<file path="src/rtl/i2c_pkg.sv">
// rtl/i2c_pkg.sv - shared I2C state encoding and default bus address
package i2c_pkg;

  typedef enum logic [2:0] {
    ST_IDLE,
    ST_ADDR,
    ST_ADDR_ACK,
    ST_RX,
    ST_RX_ACK,
    ST_TX,
    ST_TX_ACK
  } i2c_state_t;

  localparam logic [6:0] I2C_DEFAULT_ADDR = 7'h54;

endpackage

</file>
<file path="src/rtl/i2c_sync_edge.sv">
// rtl/i2c_sync_edge.sv - synchronizer plus rise/fall detect for one I2C line
module i2c_sync_edge #(
  parameter int STAGES = 2
) (
  input  logic clk,
  input  logic rst,
  input  logic line,
  output logic level,
  output logic rise,
  output logic fall
);

  logic [STAGES-1:0] sync_q;
  logic              prev_q;

  // Reset to 1 so an idle pulled-up bus never looks like an edge.
  always_ff @(posedge clk) begin
    if (rst) begin
      sync_q <= '1;
      prev_q <= 1'b1;
    end else begin
      sync_q <= {sync_q[STAGES-2:0], line};
      prev_q <= sync_q[STAGES-1];
    end
  end

  assign level = sync_q[STAGES-1];
  assign rise  = level & ~prev_q;
  assign fall  = ~level & prev_q;

endmodule

</file>
<file path="src/rtl/i2c_target.sv">
// rtl/i2c_target.sv - I2C target: address match, byte receive with ACK, byte transmit
module i2c_target
  import i2c_pkg::*;
#(
  parameter logic [6:0] TARGET_ADDR = I2C_DEFAULT_ADDR,
  parameter int         SYNC_STAGES = 2
) (
  input  logic       clk,
  input  logic       rst,
  input  logic       scl_in,
  input  logic       sda_in,
  output logic       sda_oe,
  output logic [7:0] rx_data,
  output logic       rx_valid,
  input  logic [7:0] tx_data,
  output logic       tx_load,
  output logic       rw,
  output logic       busy
);

  logic scl_lvl, scl_rise, scl_fall;
  logic sda_lvl, sda_rise, sda_fall;
  logic start_det, stop_det;

  i2c_sync_edge #(.STAGES(SYNC_STAGES)) u_scl (
    .clk(clk), .rst(rst), .line(scl_in), .level(scl_lvl), .rise(scl_rise), .fall(scl_fall)
  );
  i2c_sync_edge #(.STAGES(SYNC_STAGES)) u_sda (
    .clk(clk), .rst(rst), .line(sda_in), .level(sda_lvl), .rise(sda_rise), .fall(sda_fall)
  );

  assign start_det = sda_fall & scl_lvl;
  assign stop_det  = sda_rise & scl_lvl;

  i2c_state_t state_q, state_d;
  logic [2:0] bit_cnt_q, bit_cnt_d;
  logic [7:0] shift_q, shift_d;
  logic [7:0] tx_shift_q, tx_shift_d;
  logic [7:0] rx_data_q, rx_data_d;
  logic       done_q, done_d;
  logic       sda_oe_q, sda_oe_d;
  logic       rx_valid_q, rx_valid_d;
  logic       rw_q, rw_d;
  logic       busy_q, busy_d;
  logic       take;

  always_ff @(posedge clk) begin
    if (rst) begin
      state_q    <= ST_IDLE;
      bit_cnt_q  <= 3'd0;
      shift_q    <= 8'h00;
      tx_shift_q <= 8'h00;
      rx_data_q  <= 8'h00;
      done_q     <= 1'b0;
      sda_oe_q   <= 1'b0;
      rx_valid_q <= 1'b0;
      rw_q       <= 1'b0;
      busy_q     <= 1'b0;
    end else begin
      state_q    <= state_d;
      bit_cnt_q  <= bit_cnt_d;
      shift_q    <= shift_d;
      tx_shift_q <= tx_shift_d;
      rx_data_q  <= rx_data_d;
      done_q     <= done_d;
      sda_oe_q   <= sda_oe_d;
      rx_valid_q <= rx_valid_d;
      rw_q       <= rw_d;
      busy_q     <= busy_d;
    end
  end

  // done_q marks "8 bits sampled, waiting for the SCL fall that starts the ACK slot".
  always_comb begin
    state_d    = state_q;
    bit_cnt_d  = bit_cnt_q;
    shift_d    = shift_q;
    tx_shift_d = tx_shift_q;
    rx_data_d  = rx_data_q;
    done_d     = done_q;
    sda_oe_d   = sda_oe_q;
    rx_valid_d = 1'b0;
    rw_d       = rw_q;
    busy_d     = busy_q;
    take       = 1'b0;
    if (stop_det) begin
      state_d  = ST_IDLE;
      sda_oe_d = 1'b0;
      busy_d   = 1'b0;
    end else if (start_det) begin
      state_d   = ST_ADDR;
      sda_oe_d  = 1'b0;
      busy_d    = 1'b1;
      bit_cnt_d = 3'd0;
      done_d    = 1'b0;
    end else begin
      unique case (state_q)
        ST_ADDR, ST_RX: begin
          if (scl_rise && !done_q) begin
            shift_d   = {shift_q[6:0], sda_lvl};
            bit_cnt_d = bit_cnt_q + 3'd1;
            if (bit_cnt_q == 3'd7) begin
              done_d = 1'b1;
              if (state_q == ST_ADDR) begin
                rw_d = sda_lvl;
              end else begin
                rx_data_d  = {shift_q[6:0], sda_lvl};
                rx_valid_d = 1'b1;
              end
            end
          end else if (scl_fall && done_q) begin
            done_d = 1'b0;
            if (state_q == ST_RX) begin
              sda_oe_d = 1'b1;
              state_d  = ST_RX_ACK;
            end else if (shift_q[7:1] == TARGET_ADDR) begin
              sda_oe_d = 1'b1;
              state_d  = ST_ADDR_ACK;
            end else begin
              state_d = ST_IDLE;
            end
          end
        end
        ST_ADDR_ACK: begin
          if (scl_fall) begin
            sda_oe_d  = 1'b0;
            bit_cnt_d = 3'd0;
            if (rw_q) take = 1'b1;
            else      state_d = ST_RX;
          end
        end
        ST_RX_ACK: begin
          if (scl_fall) begin
            sda_oe_d  = 1'b0;
            bit_cnt_d = 3'd0;
            state_d   = ST_RX;
          end
        end
        ST_TX: begin
          if (scl_fall) begin
            if (bit_cnt_q == 3'd7) begin
              sda_oe_d = 1'b0;
              state_d  = ST_TX_ACK;
            end else begin
              bit_cnt_d  = bit_cnt_q + 3'd1;
              tx_shift_d = tx_shift_q << 1;
              sda_oe_d   = ~tx_shift_q[6];
            end
          end
        end
        ST_TX_ACK: begin
          if (scl_rise && !done_q) begin
            if (sda_lvl) state_d = ST_IDLE;
            else         done_d  = 1'b1;
          end else if (scl_fall && done_q) begin
            done_d = 1'b0;
            take   = 1'b1;
          end
        end
        default: ;
      endcase
      // Loading a transmit byte also drives its MSB in the same cycle.
      if (take) begin
        state_d    = ST_TX;
        bit_cnt_d  = 3'd0;
        tx_shift_d = tx_data;
        sda_oe_d   = ~tx_data[7];
      end
    end
  end

  always_comb begin
    sda_oe   = sda_oe_q;
    rx_data  = rx_data_q;
    rx_valid = rx_valid_q;
    tx_load  = take;
    rw       = rw_q;
    busy     = busy_q;
  end

endmodule

</file>
<file path="config.mk">
export PLATFORM = ihp-sg13g2
export DESIGN_NAME = i2c_target
export DESIGN_NICKNAME = d
export VERILOG_FILES = /design/src/rtl/i2c_pkg.sv /design/src/rtl/i2c_sync_edge.sv /design/src/rtl/i2c_target.sv
export SDC_FILE = /design/constraint.sdc
export NUM_CORES = 1
export LEC_CHECK = 0
export ABC_AREA = 1
export ABC_CLOCK_PERIOD_IN_PS = 1600
export BUFFER_PORTS_ARGS = -buffer_cell sg13g2_buf_2
export CAP_MARGIN = 0
export CORE_ASPECT_RATIO = 1.1
export CORE_MARGIN = 20
export CORE_UTILIZATION = 55
export CTS_CLUSTER_DIAMETER = 200
export DETAILED_ROUTE_END_ITERATION = 8
export GPL_TIMING_DRIVEN = 0
export PLACE_DENSITY = 0.75
export REMOVE_ABC_BUFFERS = 1
export SLEW_MARGIN = 10
export SYNTH_ARGS = -nofsm -noshare
export SYNTH_HDL_FRONTEND = slang
export SYNTH_HIERARCHICAL = 1
export SYNTH_SLANG_ARGS = --single-unit
</file>
<file path="constraint.sdc">
create_clock -name clk -period 1.6 [get_ports clk]
set_clock_uncertainty 0.1 [all_clocks]
set_input_delay 0.08 -clock clk [delete_from_list [all_inputs] [get_ports clk]]
set_output_delay 0.08 -clock clk [all_outputs]
set_load 0.005 [all_outputs]
</file>
Word level (Yosys, flattened, before mapping)
Cells that the tools add are included.

cells by class
  mux-type cells = 51
  $add $sub $neg = 1
  eq/ne operators = 43
  reduce and logical (&&, ||, !) cells = 27
  bitwise logic cells = 18

operators by type and width
  operator                                                                  number
  3-bit 2-to-1 mux                                                          17
  10-bit AND reduction                                                      3
  7-bit 2-to-1 mux                                                          4
  4-bit by 3-bit inequality test with 1-bit output (second input constant)  7
  1-bit 2-to-1 mux                                                          24
  4-bit inequality test (second input constant)                             6
  6-bit AND reduction                                                       4
  2-bit inequality test (second input constant)                             8
  3-bit by 2-bit inequality test with 1-bit output (second input constant)  5
  3-bit case mux with 5 select lines                                        1
  3-bit equality test (second input constant)                               4
  1-bit inverter                                                            12
  5-bit nonzero test                                                        2
  3-bit inequality test (second input constant)                             3
  3-bit case mux with 3 select lines                                        1
  4-bit AND reduction                                                       2
  7-bit equality test (second input constant)                               1
  7-bit nonzero test                                                        1
  1-bit bitwise AND                                                         6
  3-bit by 2-bit equality test with 1-bit output (second input constant)    2
  3-bit by 1-bit inequality test with 1-bit output (second input constant)  2
  6-bit nonzero test                                                        1
  2-bit OR reduction                                                        3
  6-bit OR reduction                                                        1
  16 further kinds                                                          20

storage, ports and cells
  bits in registers = 40
  input bits = 12
  output and inout port bits = 13
  word-level logic and storage cells = 156

Longest topological paths before layout
Gate-level depths: netlist of the first run.

  depth in word-level cells = 10
  mapped depth = 11
  mapped depth without buffers = 11

Cells and area by module
The synthesis of the first run kept the hierarchy.

modules (own cells, without submodules)
  module         cells an instance  area each (um2)  sequential area each (um2)  instances
  i2c_target     251                3514.4           1665.6                      1
  i2c_sync_edge  14                 248.6            147.0                       2

Least setup slack after synthesis of the first run
No wires, ideal clock.

  kind = register to register
  start = register u_sda.sync_q[1]
  end = register rw_q, in the netlist rw
  arrival time = 1006 ps
  setup time = 123 ps
  buffers on the path = 0
  stages on the path, launching flop included = 10
  slack = 371 ps
  required time = 1377 ps
  clock period less this slack = 1229 ps
  cell sequence = dfrbpq_1 > nor2_2 > nand2_2 > inv_1 > nor2_2 > nand2_2 > inv_4 > nand3_1 > o21ai_1 > a21oi_1

between the ends
  longest elaborated chain between the ends = 5
  elaborated cells on any way between the ends = 8
  classes of those cells = bitwise: 7; reduce/logical: 1

ends and longest elaborated chain
  item                                  line                 source
  from (decl)                           i2c_sync_edge.sv:13  logic [STAGES-1:0] sync_q;
  from (signal assigned)                i2c_sync_edge.sv:22  sync_q <= {sync_q[STAGES-2:0], line};
  1-bit inverter                        i2c_sync_edge.sv:29  assign fall = ~level & prev_q;
  1-bit bitwise AND                     i2c_sync_edge.sv:29
  named net sda_fall                    i2c_target.sv:22     logic sda_lvl, sda_rise, sda_fall;
  1-bit bitwise AND                     i2c_target.sv:32     assign start_det = sda_fall & scl_lvl;
  1-bit inverter (no source line)       n/a
  6-bit AND reduction (no source line)  n/a
  to (signal assigned)                  i2c_target.sv:68     rw_q <= rw_d;
  to (decl)                             i2c_target.sv:43     logic rw_q, rw_d;

The timed path passes the listed nets, and every way through them passes these cells.
A chain may end at the register's enable or synchronous reset.

Worst setup path after layout of the first run
  start = register u_scl.sync_q[1]
  end = register rw_q, in the netlist rw

between the ends
  longest elaborated chain between the ends = 3
  elaborated cells on any way between the ends = 7
  classes of those cells = bitwise: 5; reduce/logical: 2

ends and longest elaborated chain
  item                                  line                 source
  from (decl)                           i2c_sync_edge.sv:13
  from (signal assigned)                i2c_sync_edge.sv:22
  1-bit bitwise AND                     i2c_sync_edge.sv:28  assign rise = level & ~prev_q;
  named net scl_rise                    i2c_target.sv:21     logic scl_lvl, scl_rise, scl_fall;
  1-bit logical AND                     i2c_target.sv:99     if (scl_rise && !done_q) begin
  6-bit AND reduction (no source line)  n/a

The timed path passes the listed nets, and every way through them passes these cells.

==> impl_metrics.toml, run 1 <==
[power]
total_power_uw = 2000
p_comb_frac = 0.094
p_leak_uw = 0.144
pwr-share-seq = 0.695
internal-power_uw = 1660
power.switching_uw = 338
ir_worst_vdd_uv = 5470
powerDensity_nw_per_um2 = 413
power_switching_share = 0.169
clkPwrFrac = 0.211

[logic_synthesis]
synth_compound_area_frac = 0.157
synth_top_area_frac = 0.488
yosysWarnings = 5
synthMuxAreaShare = 0
syn_avg_cell_area_um2 = 14.4
seq_area_frac_synth = 0.488
synth_xor_xnor_area_share = 0.00362
yosysTopAreaCell = "dfrbpq_1"
synth_cell_types = 26
synth_comb_area_leader = "simple AND/OR/NAND/NOR gates"
synthCells = 279
synth_area_um2 = 4010
ys_seq_elements = 40
ys_top_cells_by_area = "dfrbpq_1 49%, a21oi_1 9.5%, nand2_1 5.8%"
synth_simple_gate_area_share = 0.257
synth_ff_type = "dfrbpq_1"

[min_path]
hold-path-endpoint = "u_sda/sync_q[1]"
hp-class = "reg -> reg"
hp-start = "u_sda/sync_q[0]"
hold_path_depth = 2

[global_routing]
grt_pass1_vias = 1889
grt_usage = 0.0621
grt-ovfl-total = 0
antenna_found_initial = 0
grt_pass1_wl_um = 10700
grt_max_degree = 9

[cells_and_area]
layout.cells.non_filler = 367
fin_nets = 381
fin_util = 0.717
antenna_cells = 0
drive_gt1_frac = 0.202
area_delta_synth_final_pct = 20.6
final_cell_area_um2 = 4840

[placement]
hpwlAfterDp_um = 5290
port_buffers = 24
gp_congestion = 0.485
dp_cells = 347
place_area_um2 = 4520

[clocking]
cts_sinks = 40
cts_tree = "built"
root_buffer = "buf_4"
h-tree-depth = 3
cts_buffers = 9
clk_pin_slew_ns = 0.05
clockBufferDepth = 2
clock_latency_ns = 0.23

[sta]
tightestPinTransition_ns = 0.236
drv_slew = 0
drv_fanout = 0
finalHoldViolCount = 0
grt_setup_unrepaired = "false"
fmax_mhz = 681
setup_viol = 0
fin_crit_sh = 0.918
min_period_ns = 1.47
relSlewSlack = 0.906

[critical_path]
path_class = "reg -> reg"
path_cells = "inv_4 > nor2_2 > nor2b_1 > inv_1 > nor2_1 > nand2_2 > buf_2 > inv_4 > buf_2 > nand3_1 > o21ai_1 > a21oi_1"
crit_buf_inv = 5
cp_max_fo = 8
slowest_delay_ns = 0.22
rr_endpoint = "rw"
r2r-start = "u_scl/sync_q[1]"
startpoint_type = "register"
crit_required_ns = 1.62
slowest_stage = "dfrbpq_2"
rr_worst_depth = 12
cp-end-kind = "register"
reg2reg_setup_slack_ns = 0.13
critPathTopFamily = "simple AND/OR/NAND/NOR gates"
critPathArrivalTime_ns = 1.49

[die]
taps = 0
placeableCoreArea_um2 = 6750
die_w_um = 121
die-area_um2 = 15700
dieHeight_um = 130
rows = 22
io_pins = 25
start_util = 0.595

[job]
max_cap_viol_count = 0

[routing]
antenna_left = 0
wl_per_cell_um = 18.2
dr.pass1.iters = 4
routed_wl_um = 6680
via_per_inst = 5.22
drt_iter0_markers = 84
vias = 1916
drc = 0

[status]
status = "complete, no violations"
## per-layer routing
metal | GRT usage | routed length, um | vias to the layer above
Metal1 | - | - | 1070
Metal2 | 0.165 | 3660 | 800
Metal3 | 0.0925 | 2730 | 46
Metal4 | 0 | 290 | 0
Metal5 | 0 | 0 | -
## through the flow
step           setup WS (ns)  hold WS [ns]  TNS, ns
2_1_floorplan          0.191        0.0327        0
3_3_place_gp          -0.140         0.141    -1.01
3_5_place_dp          -0.103         0.143   -0.188
4_1_cts               0.0113         0.182        0
5_1_grt               0.0296         0.194        0
6_report               0.132         0.179        0
## worst register-to-register path: stages, from the launching register on
cell      delay [ns]
dfrbpq_2        0.22
inv_4           0.04
nor2_2          0.04
nor2b_1         0.15
inv_1           0.09
nor2_1          0.08
nand2_2         0.08
buf_2           0.14
inv_4           0.03
buf_2           0.11
nand3_1         0.11
o21ai_1         0.11
a21oi_1         0.04
## what timing repair did
action                                 CTS  global route
setup endpoints to repair                7            12
setup buffers                            0             1
hold buffers                            11             0
endpoints found under the hold margin   11             0
resized for setup                        4             3
## sequential cells by signal (all words and copies together) (netlist names), 2 cells and up
register,flops
rx_data,8
state_q,3
u_sda/sync_q,2
bit_cnt_q,3
tx_shift_q,7
u_scl/sync_q,2
shift_q,8
## how the worst max path moves through the flow
stage	from	to	slack [ns]	depth (start not counted)
after floorplan	u_scl/sync_q[1]	rx_data[0]	0.19	8
after global placement	u_sda/sync_q[1]	rx_data[6]	-0.14	7
after detailed placement	u_sda/sync_q[1]	rw	-0.10	11
after CTS	u_scl/sync_q[1]	rx_data[7]	0.01	10
after global routing	state_q[1]	tx_shift_q[1]	0.03	9
final	u_scl/sync_q[1]	rw	0.13	12
## power by group through the flow
stage                     Clock (uW)  Combinational (uW)  Sequential [uW]
after floorplan                    0                 127             1400
after global placement             0                 162             1400
after detailed placement           0                 167             1400
after CTS                        439                 184             1390
after global routing             475                 209             1390
final                            423                 187             1390
## synth_stat cells, types with 4 or more instances
cell type	number
nor2_2	6
nor2_1	21
nand2b_1	5
nor2b_1	11
inv_4	7
inv_1	33
dfrbpq_1	40
nand2_2	15
nor3_1	4
nand3_1	15
o21ai_1	24
a21oi_1	42
nand2_1	32
## cells by family (layout without fill, tap and decap cells)
family / after synthesis / after routing
flip-flops: 40 / 40
AO/OA/AOI/OAI: 69 / 69
XOR/XNOR: 1 / 1
buffers and inverters: 49 / 100
other: 3 / 40
AND/OR/NAND/NOR: 117 / 117
## area by class of cell
cell class / instances / area, um2
sequential: 40 / 1960
fill: 330 / 1910
multi-input combinational: 187 / 1680
timing repair buffer: 48 / 499
tie: 40 / 290
inverter: 43 / 279
clock buffer: 9 / 131
## cell usage in the layout (no fill, tap or decap), drive strengths merged
cell / count
a22oi: 3
nor4: 1
buf: 46
and2: 1
a21oi: 42
xor2: 1
nand3: 15
nor2: 27
nor2b: 11
inv: 43
tiehi: 40
dlygate4sd3: 11
nand2b: 6
nor3: 6
nand4: 3
nand2: 47
o21ai: 24
dfrbpq: 40
Note: power is estimated with default switching activity, not from simulation.
==> inputs of run 2 (changes only) <==
- RECOVER_POWER: default -> 25
==> run 2 against run 1 <==
Final cell count did not move. Sequential share of layout area rose by 0.24 points. First-iteration DRC count rose by 9.5%. Sequential cell count did not move. Utilization fell by 0.43 points. Via count rose by 0.26%. Critical endpoint unchanged. Largest cell class unchanged. Largest power group unchanged.
==> impl_metrics.toml, run 2 (synthesis results as in run 1) <==
[status]
status = "complete, no violations"

[sta]
min_period_ns = 1.47
finalHoldViolCount = 0
setup_viol = 0
fmax_mhz = 682
grt_setup_unrepaired = "false"
drv_slew = 0
whs_ns = 0.179
tightestPinTransition_ns = 0.236
tns_ns = 0
drv_fanout = 0
setup_slack_ns = 0.134
relSlewSlack = 0.906
fin_crit_sh = 0.916

[cells_and_area]
layout_common_cells = "42 x a21oi_1, 40 x tiehi, 38 x dfrbpq_1"
multiInputGateArea_um2 = 1670
layout_commonest_cell = "a21oi_1"
antenna_cells = 0
area_delta_synth_final_pct = 19.9
fillers = 340
fin_nets = 381
seqCellArea_um2 = 1960
final_cell_area_um2 = 4810
drive_gt1_frac = 0.172
layout.cells.non_filler = 367

[global_routing]
metal3_usage = 0.0925
grtUsagemetal4 = 0
use_metal2 = 0.165
grt-ovfl-total = 0
grt_pass1_wl_um = 10700
grt_usage = 0.0621
grt_max_degree = 9
top_usage_layer = "Metal2"
grt_pass1_vias = 1889
antenna_found_initial = 0

[clocking]
clock_latency_ns = 0.23
cts_sinks = 40
cts_buffers = 9
clk_pin_slew_ns = 0.05
h-tree-depth = 3
clockBufferDepth = 2
root_buffer = "buf_4"
cts_tree = "built"

[routing]
via_per_inst = 5.23
wl_metal3_um = 2730
vias = 1921
wl_metal4_um = 329
dr.pass1.iters = 4
drt_iter0_markers = 92
drc = 0
wl_per_cell_um = 18.2
antenna_left = 0
drt-metal2-wl_um = 3610
routed_wl_um = 6670

[die]
die_w_um = 121
start_util = 0.595
dieHeight_um = 130
rows = 22
placeableCoreArea_um2 = 6750
taps = 0
die-area_um2 = 15700
io_pins = 25

[placement]
place_area_um2 = 4520
gp_congestion = 0.485
post-place-ws_ns = -0.103
hpwlAfterDp_um = 5290
dp_cells = 347
port_buffers = 24

[power]
power_switching_share = 0.169
p_comb_frac = 0.092
ir_worst_vdd_uv = 3150
internal-power_uw = 1660
pwr-share-seq = 0.696
power.switching_uw = 337
clkPwrFrac = 0.212
p_leak_uw = 0.143
powerDensity_nw_per_um2 = 415

[critical_path]
reg2reg_setup_slack_ns = 0.13
slowest_stage = "dfrbpq_2"
crit_required_ns = 1.62
critPathArrivalTime_ns = 1.48
startpoint_type = "register"
cp-end-kind = "register"
path_cells = "inv_4 > nor2_2 > nor2b_1 > inv_1 > nor2_1 > nand2_2 > buf_2 > inv_4 > buf_2 > nand3_1 > o21ai_1 > a21oi_1"
slowest_delay_ns = 0.22
cp_max_fo = 8
path_class = "reg -> reg"

[job]
max_cap_viol_count = 0

[min_path]
hp-class = "reg -> reg"
[run 2: final timing paths]
| check | start | to | cells past startpoint |
|---|---|---|---|
| min reg2reg | u_sda/sync_q[0] | u_sda/sync_q[1] | 2 |
| max | u_scl/sync_q[1] | rw | 12 |
| max reg2reg | u_scl/sync_q[1] | rw | 12 |
| min | u_sda/sync_q[0] | u_sda/sync_q[1] | 2 |
[run 2: repair_timing]
item                       CTS  global route
hold buffers                11             0
hold endpoints to repair    11             0
gates resized for setup      4             3
setup buffers                0             1
setup endpoints to repair    7            12
pin swaps                    0             0
[run 2: power groups by stage]
stage	sequential [uW]	combinational (uW)	clock, uW
6_report	1390	185	423
4_1_cts	1390	184	439
3_5_place_dp	1400	167	0
3_3_place_gp	1400	162	0
5_1_grt	1390	207	475
2_1_floorplan	1400	127	0
[run 2: per-layer routing]
layer   share of wire  vias up
Metal1              -     1070
Metal2           0.54      799
Metal3           0.41       52
Metal4          0.049        0
Metal5              0        -
[run 2: through the flow]
stage	util	total power, uW
after floorplan	-	1530
after CTS	0.717	2010
after global placement	0.655	1570
final	0.713	2000
after detailed placement	0.669	1570
after global routing	0.713	2070
[run 2: critical path, delay by kind of cell (launching register included)]
kind,cells,cell delay (ns)
flip-flops,1,0.22
AND/OR/NAND/NOR,5,0.46
AO/OA/AOI/OAI,2,0.15
buffers and inverters,5,0.42
[run 2: area by class of cell]
type	instances	share of cell area
tie cells	40	0.0604
multi-input cells	187	0.348
flip-flops and latches	40	0.408
repair buffers	48	0.101
clock buffers	9	0.0272
inverters	43	0.0558
==> inputs of run 3 (changes only) <==
- CORE_UTILIZATION: 55 -> 40
- PLACE_DENSITY: 0.75 -> 0.57
==> run 3 against run 2 <==
Utilization shrank 21 points. Critical path depth is 1 lower. Critical endpoint unchanged. First-iteration DRC count is 5.4% higher.
==> impl_metrics.toml, run 3 (synthesis results as in run 1) <==
[status]
status = "complete, no violations"

[die]
die_w_um = 135
die-area_um2 = 19600
dieHeight_um = 145
start_util = 0.414
placeableCoreArea_um2 = 9700
rows = 27
taps = 0
io_pins = 25

[sta]
fmax_mhz = 682
tightestPinTransition_ns = 0.266
drv_slew = 0
fin_crit_sh = 0.917
min_period_ns = 1.47
finalHoldViolCount = 0
relSlewSlack = 0.894
setup_viol = 0
whs_ns = 0.182
drv_fanout = 0
grt_setup_unrepaired = "false"

[global_routing]
grt_pass1_vias = 1969
grt_usage = 0.0518
grt-ovfl-total = 0
grt_max_degree = 9
grt_pass1_wl_um = 11300
antenna_found_initial = 0

[cells_and_area]
fin_nets = 385
area_delta_synth_final_pct = 21.6
multiInputGateArea_um2 = 1680
drive_gt1_frac = 0.181
fin_util = 0.503
layout_common_cells = "42 x a21oi_1, 40 x tiehi, 37 x dfrbpq_1"
antenna_cells = 0
layout_commonest_cell = "a21oi_1"
seqCellArea_um2 = 1970
fillers = 601

[clocking]
clk_pin_slew_ns = 0.04
h-tree-depth = 3
clockBufferDepth = 2
cts_sinks = 40
clock_latency_ns = 0.23
cts_tree = "built"
cts_buffers = 9
root_buffer = "buf_4"

[placement]
hpwlAfterDp_um = 5400
gp_congestion = 0.475
port_buffers = 24

[routing]
routed_wl_um = 7040
vias = 1898
dr.pass1.iters = 4
via_per_inst = 5.12
drc = 0
wl_per_cell_um = 19.0
antenna_left = 0
drt_iter0_markers = 97

[power]
p_leak_uw = 0.319
ir_worst_vdd_uv = 2790
powerDensity_nw_per_um2 = 411

[critical_path]
path_class = "reg -> reg"
slowest_delay_ns = 0.24
startpoint_type = "register"
slowest_stage = "dfrbpq_2"
cp-end-kind = "register"
path_cells = "nor2_2 > nand2_2 > inv_2 > nor2_2 > nand2_2 > buf_4 > inv_4 > buf_2 > nand3_1 > buf_1 > a21oi_1"
critPathArrivalTime_ns = 1.47
cp_max_fo = 8
rr_worst_depth = 11
crit_required_ns = 1.61

[min_path]
hp-class = "reg -> reg"
hold_path_depth = 2

[job]
max_cap_viol_count = 0
-- run 3: changes by cell type in the layout (fill, tap and decap cells not counted) --
cell and delta:
buf_1 +1, buf_2 -2, buf_4 +4, dfrbpq_1 -1, dfrbpq_2 +1, dlygate4sd3_1 +1, nor2b_1 -1, nor2b_2 +1
-- run 3: metal layers --
layer	part of all wire	GRT usage	vias to the layer above	routed length [um]
Metal2	0.55	0.133	783	3880
Metal3	0.41	0.0794	34	2920
Metal5	0.00043	0	-	3
Metal1	-	-	1079	-
Metal4	0.034	0	2	241
-- run 3: repair_timing --
action,4_1_cts,5_1_grt
cloned,0,0
pin swaps,2,3
gates resized for setup,9,6
hold endpoints to repair,13,0
setup buffers,2,3
endpoints found under the setup margin,13,10
hold buffers,12,0
-- run 3: path summary, 6_finish.rpt --
| kind | start | end | slack, ns |
|---|---|---|---|
| worst min register to register | u_sda/sync_q[0] | u_sda/sync_q[1] | 0.18 |
| worst max-delay path | u_sda/sync_q[1] | rw | 0.13 |
| worst min-delay path | u_sda/sync_q[0] | u_sda/sync_q[1] | 0.18 |
| worst max register to register | u_sda/sync_q[1] | rw | 0.13 |
-- run 3: metrics by stage --
step / total power [uW] / cell area (um2) / worst slack [ns] / TNS (ns) / std cells
detailed placement: 1570 / 4520 / -0.229 / -1.51 / 347
global placement: 1570 / 4420 / -0.169 / -1.28 / 334
CTS: 2020 / 4870 / 0.0171 / 0 / 369
floorplan: 1530 / 4200 / 0.191 / 0 / 310
finish: 2000 / 4880 / 0.133 / 0 / 371
global route: 2090 / 4880 / 0.00874 / 0 / 371
-- run 3: area by class of cell --
class	count	share of cell area
inverters	43	0.0550
flip-flops and latches	40	0.403
clock buffers	9	0.0268
multi-input cells	187	0.344
repair buffers	52	0.112
tie cells	40	0.0595
-- run 3: report_power, final --
part,internal [uW],switching (uW),total [uW]
clock,206,221,427
sequential,1370,17.3,1390
combinational,83.4,103,186
-- run 3: critical path, delay by kind of cell (launching register included) --
family	cells	cell delay, ns
compound gates	1	0.07
flops	1	0.24
simple gates	5	0.49
buf+inv	5	0.44
